[config.mk]
export PLATFORM = ihp-sg13g2
export DESIGN_NAME = mem_arb
export DESIGN_NICKNAME = d
export VERILOG_FILES = /design/src/rtl/mem_arb_pkg.sv /design/src/rtl/mem_arb.sv
export SDC_FILE = /design/constraint.sdc
export NUM_CORES = 1
export LEC_CHECK = 0
export BUFFER_PORTS_ARGS = -buffer_cell sg13g2_buf_4
export CORE_MARGIN = 20
export CORE_UTILIZATION = 51
export CTS_CLUSTER_SIZE = 5
export DETAILED_ROUTE_END_ITERATION = 10
export PLACE_DENSITY = 0.88
export REMOVE_ABC_BUFFERS = 1
export SLEW_MARGIN = 10
export SYNTH_ARGS = -nofsm -noshare
export SYNTH_HDL_FRONTEND = slang
export SYNTH_SLANG_ARGS = --single-unit
export TNS_END_PERCENT = 50
[constraint.sdc]
create_clock -name clk -period 5.8 [get_ports clk]
set_input_delay 0.87 -clock clk [delete_from_list [all_inputs] [get_ports clk]]
set_output_delay 0.87 -clock clk [all_outputs]
set_load 0.005 [all_outputs]
[src/rtl/mem_arb_pkg.sv]
// Shared types and helpers for the memory-port arbiter: FSM states, the
// owner encoding and the line-offset width calculation.
package mem_arb_pkg;

    typedef enum logic [1:0] {
        IDLE,
        XFER,
        DONE
    } state_t;

    typedef enum logic {
        OWN_I = 1'b0,
        OWN_D = 1'b1
    } owner_t;

    // Number of byte-address bits covered by one cache line.
    function automatic int line_off_bits(input int line_beats, input int data_w);
        return $clog2(line_beats * data_w / 8);
    endfunction

endpackage

[src/rtl/mem_arb.sv]
// Two-way round-robin arbiter for the external memory port: grants the I-cache
// refill or D-cache refill/writeback side and sequences one line burst at a time.
module mem_arb
    import mem_arb_pkg::*;
#(
    parameter int LINE_BEATS = 4,
    parameter int ADDR_W     = 32,
    parameter int DATA_W     = 32
) (
    input  logic              clk,
    input  logic              rst,
    input  logic              i_req,
    input  logic [ADDR_W-1:0] i_addr,
    input  logic [2:0]        i_trd,
    output logic [DATA_W-1:0] i_rdata,
    output logic              i_rvalid,
    output logic              i_done,
    input  logic              d_req,
    input  logic              d_wr,
    input  logic [ADDR_W-1:0] d_addr,
    input  logic [DATA_W-1:0] d_wdata,
    input  logic [2:0]        d_trd,
    output logic [DATA_W-1:0] d_rdata,
    output logic              d_rvalid,
    output logic              d_wready,
    output logic              d_done,
    output logic              mem_req,
    output logic              mem_wr,
    output logic [ADDR_W-1:0] mem_addr,
    output logic [DATA_W-1:0] mem_wdata,
    input  logic              mem_ack,
    input  logic [DATA_W-1:0] mem_rdata,
    output logic              busy,
    output logic              owner,
    output logic [2:0]        owner_trd
);

    localparam int                OFF_BITS   = line_off_bits(LINE_BEATS, DATA_W);
    localparam int                BEAT_W     = (LINE_BEATS > 1) ? $clog2(LINE_BEATS) : 1;
    localparam logic [BEAT_W-1:0] LAST_BEAT  = BEAT_W'(LINE_BEATS - 1);
    localparam logic [ADDR_W-1:0] BEAT_BYTES = ADDR_W'(DATA_W / 8);
    localparam logic [ADDR_W-1:0] LINE_MASK  = ~((ADDR_W'(1) << OFF_BITS) - ADDR_W'(1));

    state_t            state, state_nxt;
    owner_t            own_q, last_owner, grant_own;
    logic              grant;
    logic              wr_q;
    logic [BEAT_W-1:0] beat;
    logic [ADDR_W-1:0] base_q;
    logic [2:0]        trd_q;
    logic              beat_ack, last_ack;
    logic              in_xfer, d_write;

    assign in_xfer  = (state == XFER);
    assign beat_ack = in_xfer && mem_ack;
    assign last_ack = beat_ack && (beat == LAST_BEAT);
    assign d_write  = in_xfer && wr_q && (own_q == OWN_D);

    // NOTE: every output of a combinational block gets a default first, so no
    // path leaves a signal unassigned and infers a latch.
    always_comb begin
        state_nxt = state;
        grant     = 1'b0;
        grant_own = OWN_I;
        case (state)
            IDLE: begin
                if (i_req || d_req) begin
                    grant     = 1'b1;
                    state_nxt = XFER;
                    // On a tie the side that did not own the last burst wins.
                    if (i_req && d_req)
                        grant_own = (last_owner == OWN_I) ? OWN_D : OWN_I;
                    else
                        grant_own = d_req ? OWN_D : OWN_I;
                end
            end
            XFER:    if (last_ack) state_nxt = DONE;
            DONE:    state_nxt = IDLE;
            default: state_nxt = IDLE;
        endcase
    end

    // NOTE: sequential state uses non-blocking assignments so every register
    // samples pre-edge values regardless of block ordering.
    always_ff @(posedge clk or posedge rst) begin
        if (rst) state <= IDLE;
        else     state <= state_nxt;
    end

    always_ff @(posedge clk or posedge rst) begin
        if (rst) begin
            beat       <= '0;
            last_owner <= OWN_I;
            own_q      <= OWN_I;
            trd_q      <= '0;
            wr_q       <= 1'b0;
            base_q     <= '0;
            i_rdata    <= '0;
            d_rdata    <= '0;
            i_rvalid   <= 1'b0;
            d_rvalid   <= 1'b0;
        end else begin
            i_rvalid <= 1'b0;
            d_rvalid <= 1'b0;
            if (grant) begin
                own_q  <= grant_own;
                trd_q  <= (grant_own == OWN_D) ? d_trd : i_trd;
                wr_q   <= (grant_own == OWN_D) && d_wr;
                base_q <= ((grant_own == OWN_D) ? d_addr : i_addr) & LINE_MASK;
                beat   <= '0;
            end
            if (beat_ack) begin
                beat <= (beat == LAST_BEAT) ? '0 : beat + 1'b1;
                if (!wr_q) begin
                    if (own_q == OWN_D) begin
                        d_rdata  <= mem_rdata;
                        d_rvalid <= 1'b1;
                    end else begin
                        i_rdata  <= mem_rdata;
                        i_rvalid <= 1'b1;
                    end
                end
                if (beat == LAST_BEAT) last_owner <= own_q;
            end
        end
    end

    // Beat-level outputs are gated by state so they fall with reset at once.
    assign mem_req   = in_xfer;
    assign mem_wr    = in_xfer && wr_q;
    assign mem_addr  = in_xfer ? base_q + ADDR_W'(beat) * BEAT_BYTES : '0;
    assign mem_wdata = d_write ? d_wdata : '0;
    assign d_wready  = d_write && mem_ack;
    assign i_done    = (state == DONE) && (own_q == OWN_I);
    assign d_done    = (state == DONE) && (own_q == OWN_D);
    assign busy      = (state != IDLE);
    assign owner     = own_q;
    assign owner_trd = trd_q;

endmodule

Word-level counts from Yosys, hierarchy flattened
Cells that the tools add are included.
Widths: inputs -> output; s select.

storage, ports and cells
  flip-flop bits (word level) = 104
  input bits = 140
  output and inout port bits = 140
  word-level logic and storage cells = 60

cells by class
  muxes and demuxes = 23
  equal/unequal tests = 5
  reduce and logical (&&, ||, !) cells = 17
  add/subtract/negate cells = 2
  bitwise gates (word level) = 2

operators by type and width
  operator             count
  $mux 32              3
  $add 32x4->32        1
  $mux 1               13
  $mux 2               5
  $logic_and 1x1->1    9
  $reduce_and 3->1     2
  $eq 2x2->1 const B   2
  $ne 2x2->1 const B   2
  $pmux 2 s2           1
  $reduce_and 2->1     2
  $reduce_bool 2->1    2
  $mux 3               1
  $add 2x1->2 const B  1
  $eq 2x1->1 const B   1
  $logic_not 2->1      1
  $not 1->1            2
  $logic_or 1x1->1     1

Depth between registers and ports, before layout
Gate-level depths: netlist (run 1).

  depth after elaboration = 5
  depth in mapped cells = 6
  gate-level depth less buffers = 4

Least setup slack after synthesis (run 1)
No wires, ideal clock.

  kind = input to output
  start point = input port mem_ack
  end point = output port d_wready
  stages = 1
  data required time = 4.930 ns
  buffers on the path = 0
  slack = 3.989 ns
  arrival = 0.941 ns
  cells stage by stage = and2_1

between the ends
  cells in the longest elaborated chain, start to end = 1

RTL lines
  element            RTL line        text
  start, declared    mem_arb.sv:31   input logic mem_ack,
  $logic_and 1x1->1  mem_arb.sv:133  assign d_wready = d_write && mem_ack;
  end, declared      mem_arb.sv:25   output logic d_wready,

No other way between the ends.

Worst setup path after layout (run 1)
  start point = register state[0]
  end point = output port mem_addr[27]

between the ends
  cells in the longest elaborated chain, start to end = 2

RTL lines
  element                 RTL line        text
  start, declared         mem_arb.sv:44   state_t state, state_nxt;
  start signal, assigned  mem_arb.sv:87   else state <= state_nxt;
  $eq 2x1->1              mem_arb.sv:54   assign in_xfer = (state == XFER);
  $mux 32                 mem_arb.sv:131  assign mem_addr = in_xfer ? base_q + ADDR_W'(beat) * BEAT_BYTES : '0;
  end, declared           mem_arb.sv:29   output logic [ADDR_W-1:0] mem_addr,

No other way between the ends.

==> flow_summary_export.csv, run 1 <==
group,metric,value,unit
routing,ant_nets,0,
hold_path,hold_end,"base_q[6]",
die,core_area,0.0170,mm2
placement,place_congestion,0.637,
clocking,cts_tree,"done",
worst_setup_path,cp.depth,7,
global_routing,antenna_found_initial,0,
routing,wl,24300,um
pwr,p_int,2370,uW
global_routing,overflow,0,
pwr,powerDensity,237,mW/mm2
global_routing,grt_max_degree,17,
sta,setup_viol,0,
hold_path,hp-start,"base_q[6]",
routing,drt_iter0_drc,266,
logic_synthesis,synth_cells,429,
global_routing,grt_pass1_wl,35400,um
pwr,leakagePower,0.386,uW
die,io_pins,280,
sta,drv_fanout,1,
worst_setup_path,crit_chain,"nor2b_1 -> buf_1 -> buf_1 -> buf_1 -> buf_1 -> and2_1 -> buf_4",
pwr,vdd_drop_max,2210,uV
sta,period_needed,2700,ps
sta,finalHoldViolCount,0,
sta,rsz0062_at_grt,"no",
worst_setup_path,critPathTopFamily,"buffers and inverters",
placement,dp.cells,717,
die,nWellTaps,0,
pwr,netSwitchingFraction,23.7,%
run,max_cap_viol_count,0,
sta,slew_headroom,87.4,%
finish,syn_to_final_growth,45.7,%
clocking,clock_sinks,104,
finish,drive_gt1_share,40.2,%
clocking,numCtsBuffers,17,
worst_setup_path,criticalPathCategory,"flop to output pin",
routing,wl_metal4,506,um
clocking,ctsRootBufferMaster,"buf_4",
die,initial_core_util,52.7,%
worst_setup_path,worstPathRequired,4930,ps
placement,dpl-instance-area,0.0126,mm2
routing,num_vias,4195,
worst_setup_path,crit_top_cell,"buf_1",
clocking,clk_pin_slew,40,ps
hold_path,hp-class,"flop to flop",
sta,skew,4.97,ps
outcome,violations,"max-fanout violations",
clocking,ctsHtreeMaxLevel,4,
clocking,postCtsSetupBuffers,0,
worst_setup_path,critPathSlowestCell,"nor2b_1",
routing,drtPass1Iterations,4,
global_routing,grt_pass1_vias,4632,
logic_synthesis,synth_seq_area_share,56.8,%
worst_setup_path,crit_arrival,1830,ps
pwr,pwr-share-comb,36.9,%
finish,design_area,0.0131,mm2
sta,fmax,371,MHz
die,die_w,173,um
worst_setup_path,reg2reg_depth,6,
logic_synthesis,syn-mean-instance-area,20.9,um2
sta,worst_pin_slew,316,ps
pwr,seqPwrFrac,50.7,%
worst_setup_path,cp_max_fo,8,
clocking,insertion_delay,330,ps
routing,via_per_inst,5.65,
worst_setup_path,cp_slowest_stage_delay,260,ps
logic_synthesis,ys_types,30,
die,fp.dieH,173,um
logic_synthesis,syn_area,0.00898,mm2
clocking,clockBufferDepth,2,
placement,io_buffers,269,
worst_setup_path,rrSetupSlack,3900,ps
worst_setup_path,rr_startpoint,"state[0]",
sta,fin_tns_setup,0,ps
placement,hpwl,20800,um
outcome,status,"finished, violations left",
finish,regArea,0.00509,mm2
logic_synthesis,ys_ff_latch,104,
clocking,cts_resized,0,
finish,diodes,0,
logic_synthesis,yosysWarnings,1,
pwr,p_switching,734,uW
worst_setup_path,r2r-end,"d_rdata[31]",
finish,nets,876,
pwr,clkPwrFrac,12.4,%
hold_path,min_path_cells,2,
worst_setup_path,start_kind,"flop",
sta,fin_crit_sh,46.5,%
worst_setup_path,cp-end-kind,"output pin",
finish,multi_input_area,0.00286,mm2
die,rows,34,
finish,fillerInstances,647,
routing,post_drt_wl_per_cell,32.8,um
worst_setup_path,critPathBufInv,5,
finish,instances_no_fill,742,
clocking,hold_buffers,0,
sta,maxSlewViolCount,0,
die,dieArea,0.0298,mm2
routing,drt_drc_violations_left,0,
routing,wl_metal2,12000,um
global_routing,grt_util_all_layers,10.9,%
routing,route.metal3.wl,11800,um
[sequential cells by signal (all words and copies together), names as in the netlist]
register    count
d_rdata        32
i_rdata        32
base_q         28
owner_trd       3
beat            2
state           2
d_rvalid        1
i_rvalid        1
last_owner      1
owner           1
wr_q            1
[layout make-up]
class | instances | share of cell area (%)
clock buffers | 17 | 3.00
tie cells | 2 | 0.111
flip-flops and latches | 104 | 39.0
inverters | 69 | 2.89
repair buffers | 323 | 32.8
multi-input cells | 219 | 21.9
clock inverters | 8 | 0.333
[power by group through the flow]
stage	clock [uW]	sequential, uW	combinational (uW)
finish	383	1570	1140
global route	417	1600	1230
CTS	389	1580	1150
detailed placement	0	1580	1150
global placement	0	1570	1120
floorplan	0	1550	450
[routing by layer]
metal	share of wire (%)	vias to the layer above	GRT usage (%)
Metal5	0	-	0
Metal4	2.1	0	0.124
Metal3	48	88	19.0
Metal2	50	1950	25.0
Metal1	-	2157	-
[per-stage QoR]
step	hold WS [ps]	setup slack [ps]	power [uW]	util, %
2_1_floorplan	280	2930	2000	-
3_3_place_gp	294	3260	2690	74.3
3_5_place_dp	293	3210	2730	74.3
4_1_cts	303	3110	3120	76.8
5_1_grt	319	2970	3240	76.8
6_report	304	3100	3100	76.8
[cells in the final DEF, fill, tap and decap left out, types with 2 or more instances in the layout]
cell type and instances:
nand2_1 2, nor4_1 31, mux2_2 6, and2_1 65, tielo 2, mux2_1 59, a21o_1 4, a221oi_1 31
inv_1 76, nor3_2 2, nand2b_1 3, nor3_1 4, buf_1 54, dfrbpq_1 104, buf_4 270, a21oi_1 2
buf_8 16
[cell families after synthesis]
kind of cell	after synthesis	share of synthesized area (%)
AOI/OAI and AO/OA	38	5.90
buffers and inverters	105	11.3
DFF	104	56.8
muxes	65	13.3
other	1	0.0808
and+or+nand+nor	116	12.7
[how the worst max path moves through the flow]
stage / startpoint / to / slack (ps)
2_1_floorplan: rst / base_q[10] / 2930
3_3_place_gp: mem_ack / d_rdata[31] / 3260
3_5_place_dp: mem_ack / d_rdata[31] / 3210
4_1_cts: state[0] / mem_addr[30] / 3110
5_1_grt: state[0] / mem_addr[27] / 2970
6_report: state[0] / mem_addr[27] / 3100
[cells in the mapped netlist]
| library cell | count | area [um2] |
|---|---|---|
| buf_8 | 7 | 165 |
| a22oi_1 | 1 | 10.8 |
| nor4_1 | 31 | 337 |
| nor2_1 | 1 | 7.26 |
| and3_1 | 1 | 12.7 |
| or2_1 | 1 | 9.07 |
| nor3_1 | 4 | 36.3 |
| tielo | 1 | 7.26 |
| nand3_1 | 1 | 9.07 |
| nor2_2 | 1 | 10.9 |
| buf_1 | 14 | 102 |
| inv_1 | 68 | 370 |
| a221oi_1 | 31 | 450 |
| nor4_2 | 1 | 21.8 |
| dfrbpq_1 | 104 | 5090 |
| nand2b_1 | 3 | 27.2 |
| nand3b_1 | 1 | 12.7 |
| a21oi_1 | 2 | 18.1 |
| buf_2 | 6 | 54.4 |
| nand2_1 | 2 | 14.5 |
| nor2b_1 | 1 | 9.07 |
| buf_16 | 6 | 272 |
| and2_1 | 65 | 590 |
| mux2_2 | 6 | 120 |
| nor3_2 | 2 | 32.7 |
| nand2_2 | 1 | 10.9 |
| buf_4 | 3 | 43.5 |
| a21o_1 | 4 | 50.8 |
| mux2_1 | 59 | 1070 |
| inv_2 | 1 | 7.26 |
[worst reg2reg max path, delay by kind of cell (launching register included)]
| family | cells | stage delay, ps |
|---|---|---|
| multiplexers | 1 | 230 |
| AND/OR/NAND/NOR | 2 | 520 |
| flip-flops | 1 | 250 |
| buffers and inverters | 3 | 770 |
Power figures use the tool's default switching activity.
==> inputs of run 2 (changes only) <==
--- a/config.mk
+++ b/config.mk
@@ -5,12 +5,13 @@
 export SDC_FILE = /design/constraint.sdc
 export NUM_CORES = 1
 export LEC_CHECK = 0
+export ABC_AREA = 1
 export BUFFER_PORTS_ARGS = -buffer_cell sg13g2_buf_4
 export CORE_MARGIN = 20
-export CORE_UTILIZATION = 51
+export CORE_UTILIZATION = 49
 export CTS_CLUSTER_SIZE = 5
 export DETAILED_ROUTE_END_ITERATION = 10
-export PLACE_DENSITY = 0.88
+export PLACE_DENSITY = 0.83
 export REMOVE_ABC_BUFFERS = 1
 export SLEW_MARGIN = 10
 export SYNTH_ARGS = -nofsm -noshare
==> constraint.sdc (replaced) <==
create_clock -name clk -period 2.8 [get_ports clk]
set_input_delay 0.42 -clock clk [delete_from_list [all_inputs] [get_ports clk]]
set_output_delay 0.42 -clock clk [all_outputs]
set_load 0.005 [all_outputs]
==> flow_summary_export.csv, run 2 <==
group,metric,value,unit
outcome,status,"finished, violations left",
outcome,violations,"max-fanout violations",
sta,drv_fanout,1,
routing,via_per_inst,5.36,
logic_synthesis,yosysMostFrequentCell,"nand2_1",
clocking,clk_pin_slew,30,ps
finish,fillerInstances,848,
routing,num_vias,5319,
routing,drt_iter0_drc,241,
pwr,leakagePower,0.437,uW
sta,skew,13.3,ps
logic_synthesis,synth_top_flop_cell,"dfrbpq_1",
sta,slew_headroom,76.7,%
clocking,clock_sinks,104,
run,max_cap_viol_count,0,
worst_setup_path,rrSetupSlack,1230,ps
die,nWellTaps,0,
worst_setup_path,reg2reg_depth,7,
finish,nets,1127,
sta,maxSlewViolCount,0,
die,dieArea,0.0330,mm2
logic_synthesis,ys_ff_latch,104,
sta,fmax,541,MHz
finish,multi_input_area,0.00360,mm2
logic_synthesis,synth_cells,670,
hold_path,hp-class,"flop to flop",
placement,pre_cts_slack,1070,ps
sta,fin_tns_setup,0,ps
logic_synthesis,synth_top_cell_area_share,51.8,%
global_routing,grt_max_degree,17,
worst_setup_path,rr_startpoint,"state[0]",
finish,layout_commonest_cell,"buf_4",
worst_setup_path,start_kind,"flop",
global_routing,grt_pass1_wl,41200,um
worst_setup_path,crit_arrival,1430,ps
clocking,cts_resized,0,
global_routing,antenna_found_initial,0,
routing,drtPass1Iterations,4,
clocking,cts_tree,"done",
logic_synthesis,ys_types,20,
logic_synthesis,yosysTopAreaCell,"dfrbpq_1",
finish,drive_gt1_share,29.7,%
logic_synthesis,syn-mean-instance-area,14.7,um2
finish,regArea,0.00509,mm2
sta,worst_pin_slew,585,ps
global_routing,overflow,0,
placement,hpwl,22800,um
sta,fin_crit_sh,66.0,%
logic_synthesis,yosys-top-cells-count,"nand2_1 (228), dfrbpq_1 (104), nand3_1 (98)",
clocking,ctsHtreeMaxLevel,4,
global_routing,grt_util_all_layers,11.0,%
logic_synthesis,yosysWarnings,1,
worst_setup_path,r2r-end,"d_rdata[13]",
routing,post_drt_wl_per_cell,27.4,um
logic_synthesis,synth_area_leaders,"dfrbpq_1 (52%), nand2_1 (17%), nand3_1 (9.0%)",
global_routing,grt_pass1_vias,5642,
sta,finalHoldViolCount,0,
placement,place_congestion,0.619,
worst_setup_path,worstPathRequired,2380,ps
die,core_area,0.0192,mm2
worst_setup_path,criticalPathCategory,"flop to output pin",
logic_synthesis,syn_area,0.00983,mm2
sta,fin_ws,951,ps
sta,whs,290,ps
worst_setup_path,cp-endpoint,"mem_wdata[1]",
sta,setup_viol,0,
die,rows,36,
finish,syn_to_final_growth,46.2,%
clocking,insertion_delay,300,ps
finish,final_cell_mix,"buf_4 (269), nand2_1 (228), dfrbpq_1 (104), nand3_1 (98), inv_1 (82)",
die,fp.dieH,182,um
clocking,clockBufferDepth,2,
finish,reg_top3,"d_rdata (32), i_rdata (32), base_q (28)",
routing,ant_nets,0,
sta,rsz0062_at_grt,"no",
worst_setup_path,cp-end-kind,"output pin",
pwr,vdd_drop_max,8490,uV
worst_setup_path,cp_max_fo,8,
finish,diodes,0,
routing,drt_drc_violations_left,0,
pwr,powerDensity,477,mW/mm2
clocking,ctsRootBufferMaster,"buf_8",
logic_synthesis,synth_seq_area_share,51.8,%
clocking,hold_buffers,0,
placement,io_buffers,269,
worst_setup_path,worstSetupStartpoint,"state[0]",
sta,period_needed,1850,ps
clocking,postCtsSetupBuffers,0,
die,io_pins,280,
die,die_w,182,um
routing,wl,27200,um
clocking,numCtsBuffers,17,
die,initial_core_util,51.2,%
-- run 2: cell types whose count changed in the layout (fill, tap and decap cells not counted), sizes merged, moves of 7 or more --
| cell | delta |
|---|---|
| nand2 | +228 |
| and2 | -65 |
| nor2 | +7 |
| a21oi | +32 |
| inv | +7 |
| a221oi | -31 |
| nor2b | +60 |
| mux2 | -65 |
| nand3 | +97 |
| nor4 | -32 |
| buf | +22 |
-- run 2: kinds of logic (layout without fill, tap and decap cells) --
family / Yosys count / count (layout) / share of synthesized area, %
flops: 104 / 104 / 51.8
other cells: 1 / 2 / 0.0738
simple gates: 403 / 403 / 33.0
buf+inv: 124 / 446 / 11.5
compound gates: 38 / 38 / 3.56
-- run 2: per-layer routing --
layer / vias to the layer above / global-route usage (%) / routed length [um]
Metal5: - / 0 / 0
Metal1: 2785 / - / -
Metal4: 0 / 0 / 388
Metal2: 2435 / 25.9 / 13800
Metal3: 99 / 18.7 / 13000
-- run 2: critical path, stage by stage (launching register included) --
cell and delay, ps:
dfrbpq_1 230, nand2_2 160, nor2_2 100, nand2_2 100, buf_1 160, buf_1 160
nor2b_1 110, buf_4 120
-- run 2: area by class of cell --
class	count	area share [%]
clock buffers	17	5.21
clock inverters	8	0.303
inverters	76	2.90
tie cells	2	0.101
multi-input cells	441	25.0
repair buffers	345	31.0
flip-flops and latches	104	35.5
-- run 2: report_power, final --
part	switching (uW)	internal [uW]
clock network	442	863
logic	1110	1200
registers	266	2970
total	1820	5030
-- run 2: how the worst min path moves through the flow --
stage | start | to | cells after the start
floorplan | base_q[10] | base_q[10] | 2
global placement | d_rdata[22] | d_rdata[22] | 2
detailed placement | i_rdata[3] | i_rdata[3] | 2
CTS | mem_rdata[30] | i_rdata[30] | 3
global route | mem_rdata[27] | i_rdata[27] | 3
finish | d_rdata[15] | d_rdata[15] | 2
-- run 2: metrics by stage --
step / utilization [%] / instance area [um2] / power, uW / instances
final: 74.8 / 14400 / 6850 / 993
after global routing: 74.8 / 14400 / 7190 / 993
after CTS: 74.8 / 14400 / 6880 / 993
after detailed placement: 70.7 / 13600 / 5550 / 968
after global placement: 70.7 / 13600 / 5460 / 968
after floorplan: - / 9120 / 4050 / 623
==> inputs of run 3 (changes only) <==
--- a/config.mk
+++ b/config.mk
@@ -5,13 +5,13 @@
 export SDC_FILE = /design/constraint.sdc
 export NUM_CORES = 1
 export LEC_CHECK = 0
-export ABC_AREA = 1
+export ABC_AREA = 0
 export BUFFER_PORTS_ARGS = -buffer_cell sg13g2_buf_4
 export CORE_MARGIN = 20
-export CORE_UTILIZATION = 49
+export CORE_UTILIZATION = 47
 export CTS_CLUSTER_SIZE = 5
 export DETAILED_ROUTE_END_ITERATION = 10
-export PLACE_DENSITY = 0.83
+export PLACE_DENSITY = 0.82
 export REMOVE_ABC_BUFFERS = 1
 export SLEW_MARGIN = 10
 export SYNTH_ARGS = -nofsm -noshare
==> constraint.sdc (replaced) <==
create_clock -name clk -period 1.75 [get_ports clk]
set_input_delay 0.2625 -clock clk [delete_from_list [all_inputs] [get_ports clk]]
set_output_delay 0.2625 -clock clk [all_outputs]
set_load 0.005 [all_outputs]
==> flow_summary_export.csv, run 3 (synthesized netlist as in run 1, its figures left out) <==
group,metric,value,unit
finish,nets,899,
worst_setup_path,rrSetupSlack,420,ps
clocking,ctsRootBufferMaster,"buf_4",
finish,fin_util,73.0,%
global_routing,grt_max_degree,17,
pwr,vdd_drop_max,10700,uV
routing,drt_drc_violations_left,0,
placement,pre_cts_slack,321,ps
clocking,cts_tree,"done",
global_routing,grtUsagemetal2,24.2,%
die,rows,35,
sta,skew,3.78,ps
sta,fin_crit_sh,93.8,%
routing,wl,24500,um
sta,fin_tns_setup,0,ps
worst_setup_path,crit_chain,"inv_1 -> nor4_2 -> buf_1 -> buf_2 -> and2_1 -> buf_4",
sta,rsz0062_at_grt,"no",
clocking,numCtsBuffers,17,
global_routing,overflow,0,
placement,place_congestion,0.632,
worst_setup_path,cp-end-kind,"output pin",
worst_setup_path,cp_slowest_stage_delay,250,ps
clocking,clk_pin_slew,40,ps
routing,drt_iter0_drc,246,
routing,num_vias,4245,
global_routing,use_metal4,0.158,%
global_routing,antenna_found_initial,0,
placement,io_buffers,269,
worst_setup_path,r2r-end,"d_rdata[31]",
die,die_w,178,um
worst_setup_path,critPathSlowestCell,"dfrbpq_1",
sta,maxSlewViolCount,0,
sta,fmax,609,MHz
finish,drive_gt1_share,40.7,%
clocking,ctsHtreeMaxLevel,4,
finish,layout_commonest_cell,"buf_4",
worst_setup_path,rr_startpoint,"state[0]",
global_routing,grt_most_used_layer,"Metal2",
hold_path,hold_end,"base_q[29]",
outcome,violations,"max-fanout violations",
routing,via_per_inst,5.55,
sta,worst_pin_slew,335,ps
worst_setup_path,cp_max_fo,8,
clocking,clockBufferDepth,2,
finish,diodes,0,
worst_setup_path,reg2reg_depth,4,
worst_setup_path,critPathBufInv,4,
sta,setup_viol,0,
die,core_area,0.0182,mm2
pwr,leakagePower,0.447,uW
finish,syn_to_final_growth,48.2,%
worst_setup_path,start_kind,"flop",
worst_setup_path,critPathTopFamily,"buffers and inverters",
hold_path,min_path_cells,3,
die,initial_core_util,49.3,%
hold_path,hp-start,"i_addr[29]",
run,max_cap_viol_count,0,
sta,drv_fanout,1,
global_routing,grt_util_all_layers,10.1,%
global_routing,grtUsagemetal3,16.8,%
clocking,hold_buffers,0,
worst_setup_path,crit_arrival,1380,ps
die,nWellTaps,0,
sta,period_needed,1640,ps
clocking,clock_sinks,104,
finish,design_area,0.0133,mm2
routing,drtPass1Iterations,4,
routing,post_drt_wl_per_cell,32.0,um
pwr,powerDensity,781,mW/mm2
sta,slew_headroom,86.6,%
worst_setup_path,worstPathRequired,1490,ps
global_routing,grt_pass1_vias,4571,
finish,reg_top3,"d_rdata (32), i_rdata (32), base_q (28)",
clocking,insertion_delay,330,ps
global_routing,grt_pass1_wl,35400,um
die,fp.dieH,178,um
placement,hpwl,20800,um
sta,finalHoldViolCount,0,
outcome,status,"finished, violations left",
sta,fin_ws,109,ps
finish,final_cell_mix,"buf_4 (271), dfrbpq_1 (104), inv_1 (76), and2_1 (65), buf_1 (65)",
worst_setup_path,criticalPathCategory,"flop to output pin",
die,dieArea,0.0318,mm2
worst_setup_path,cp.depth,6,
die,io_pins,280,
hold_path,hp-class,"input port to flop",
placement,dpl-instance-area,0.0128,mm2
routing,ant_nets,0,
finish,fillerInstances,732,
run 3: area by class of cell:
class                           count  area [um2]  area share (%)
Clock buffer                       17         392            2.95
Clock inverter                      8        43.5           0.327
Inverter                           69         377            2.84
Multi-Input combinational cell    219        2860            21.5
Sequential cell                   104        5090            38.3
Tie cell                            2        14.5           0.109
Timing Repair Buffer              346        4520            34.0
run 3: tightest hold or removal path, delay by kind of cell:
kind / cells / cell delay (ps)
compound gates: 1 / 60
buf+inv: 2 / 90
run 3: how the worst max path moves through the flow:
| stage | slack (ps) | start | end |
|---|---|---|---|
| after detailed placement | 320 | owner | mem_wdata[1] |
| after global routing | 4 | owner | mem_wdata[21] |
| after CTS | 60 | owner | mem_wdata[19] |
| after floorplan | -510 | rst | base_q[10] |
| after global placement | 340 | mem_ack | d_rdata[31] |
| final | 110 | owner | mem_wdata[19] |
run 3: repair_timing:
item / 4_1_cts / 5_1_grt
pin swaps: 1 / 1
resized for setup: 1 / 2
setup buffers: 2 / 2
endpoints found under the setup margin: 10 / 21
gates cloned: 0 / 0
run 3: stage by stage:
step	std cells	total power (uW)	hold WS, ps
floorplan	394	6630	280
global placement	735	9000	290
detailed placement	736	9130	295
CTS	763	10500	100
global route	765	10900	82.0
finish	765	10400	109
run 3: where the power goes:
part	internal [uW]	switching, uW
clock	703	570
combinational	2460	1440
sequential	4770	439
total	7940	2450
run 3: layer usage:
metal	wire, um	part of all wire (%)	vias up
Metal1	-	-	2201
Metal2	12600	51	1972
Metal3	11500	47	72
Metal4	386	1.6	0
Metal5	0	0	-
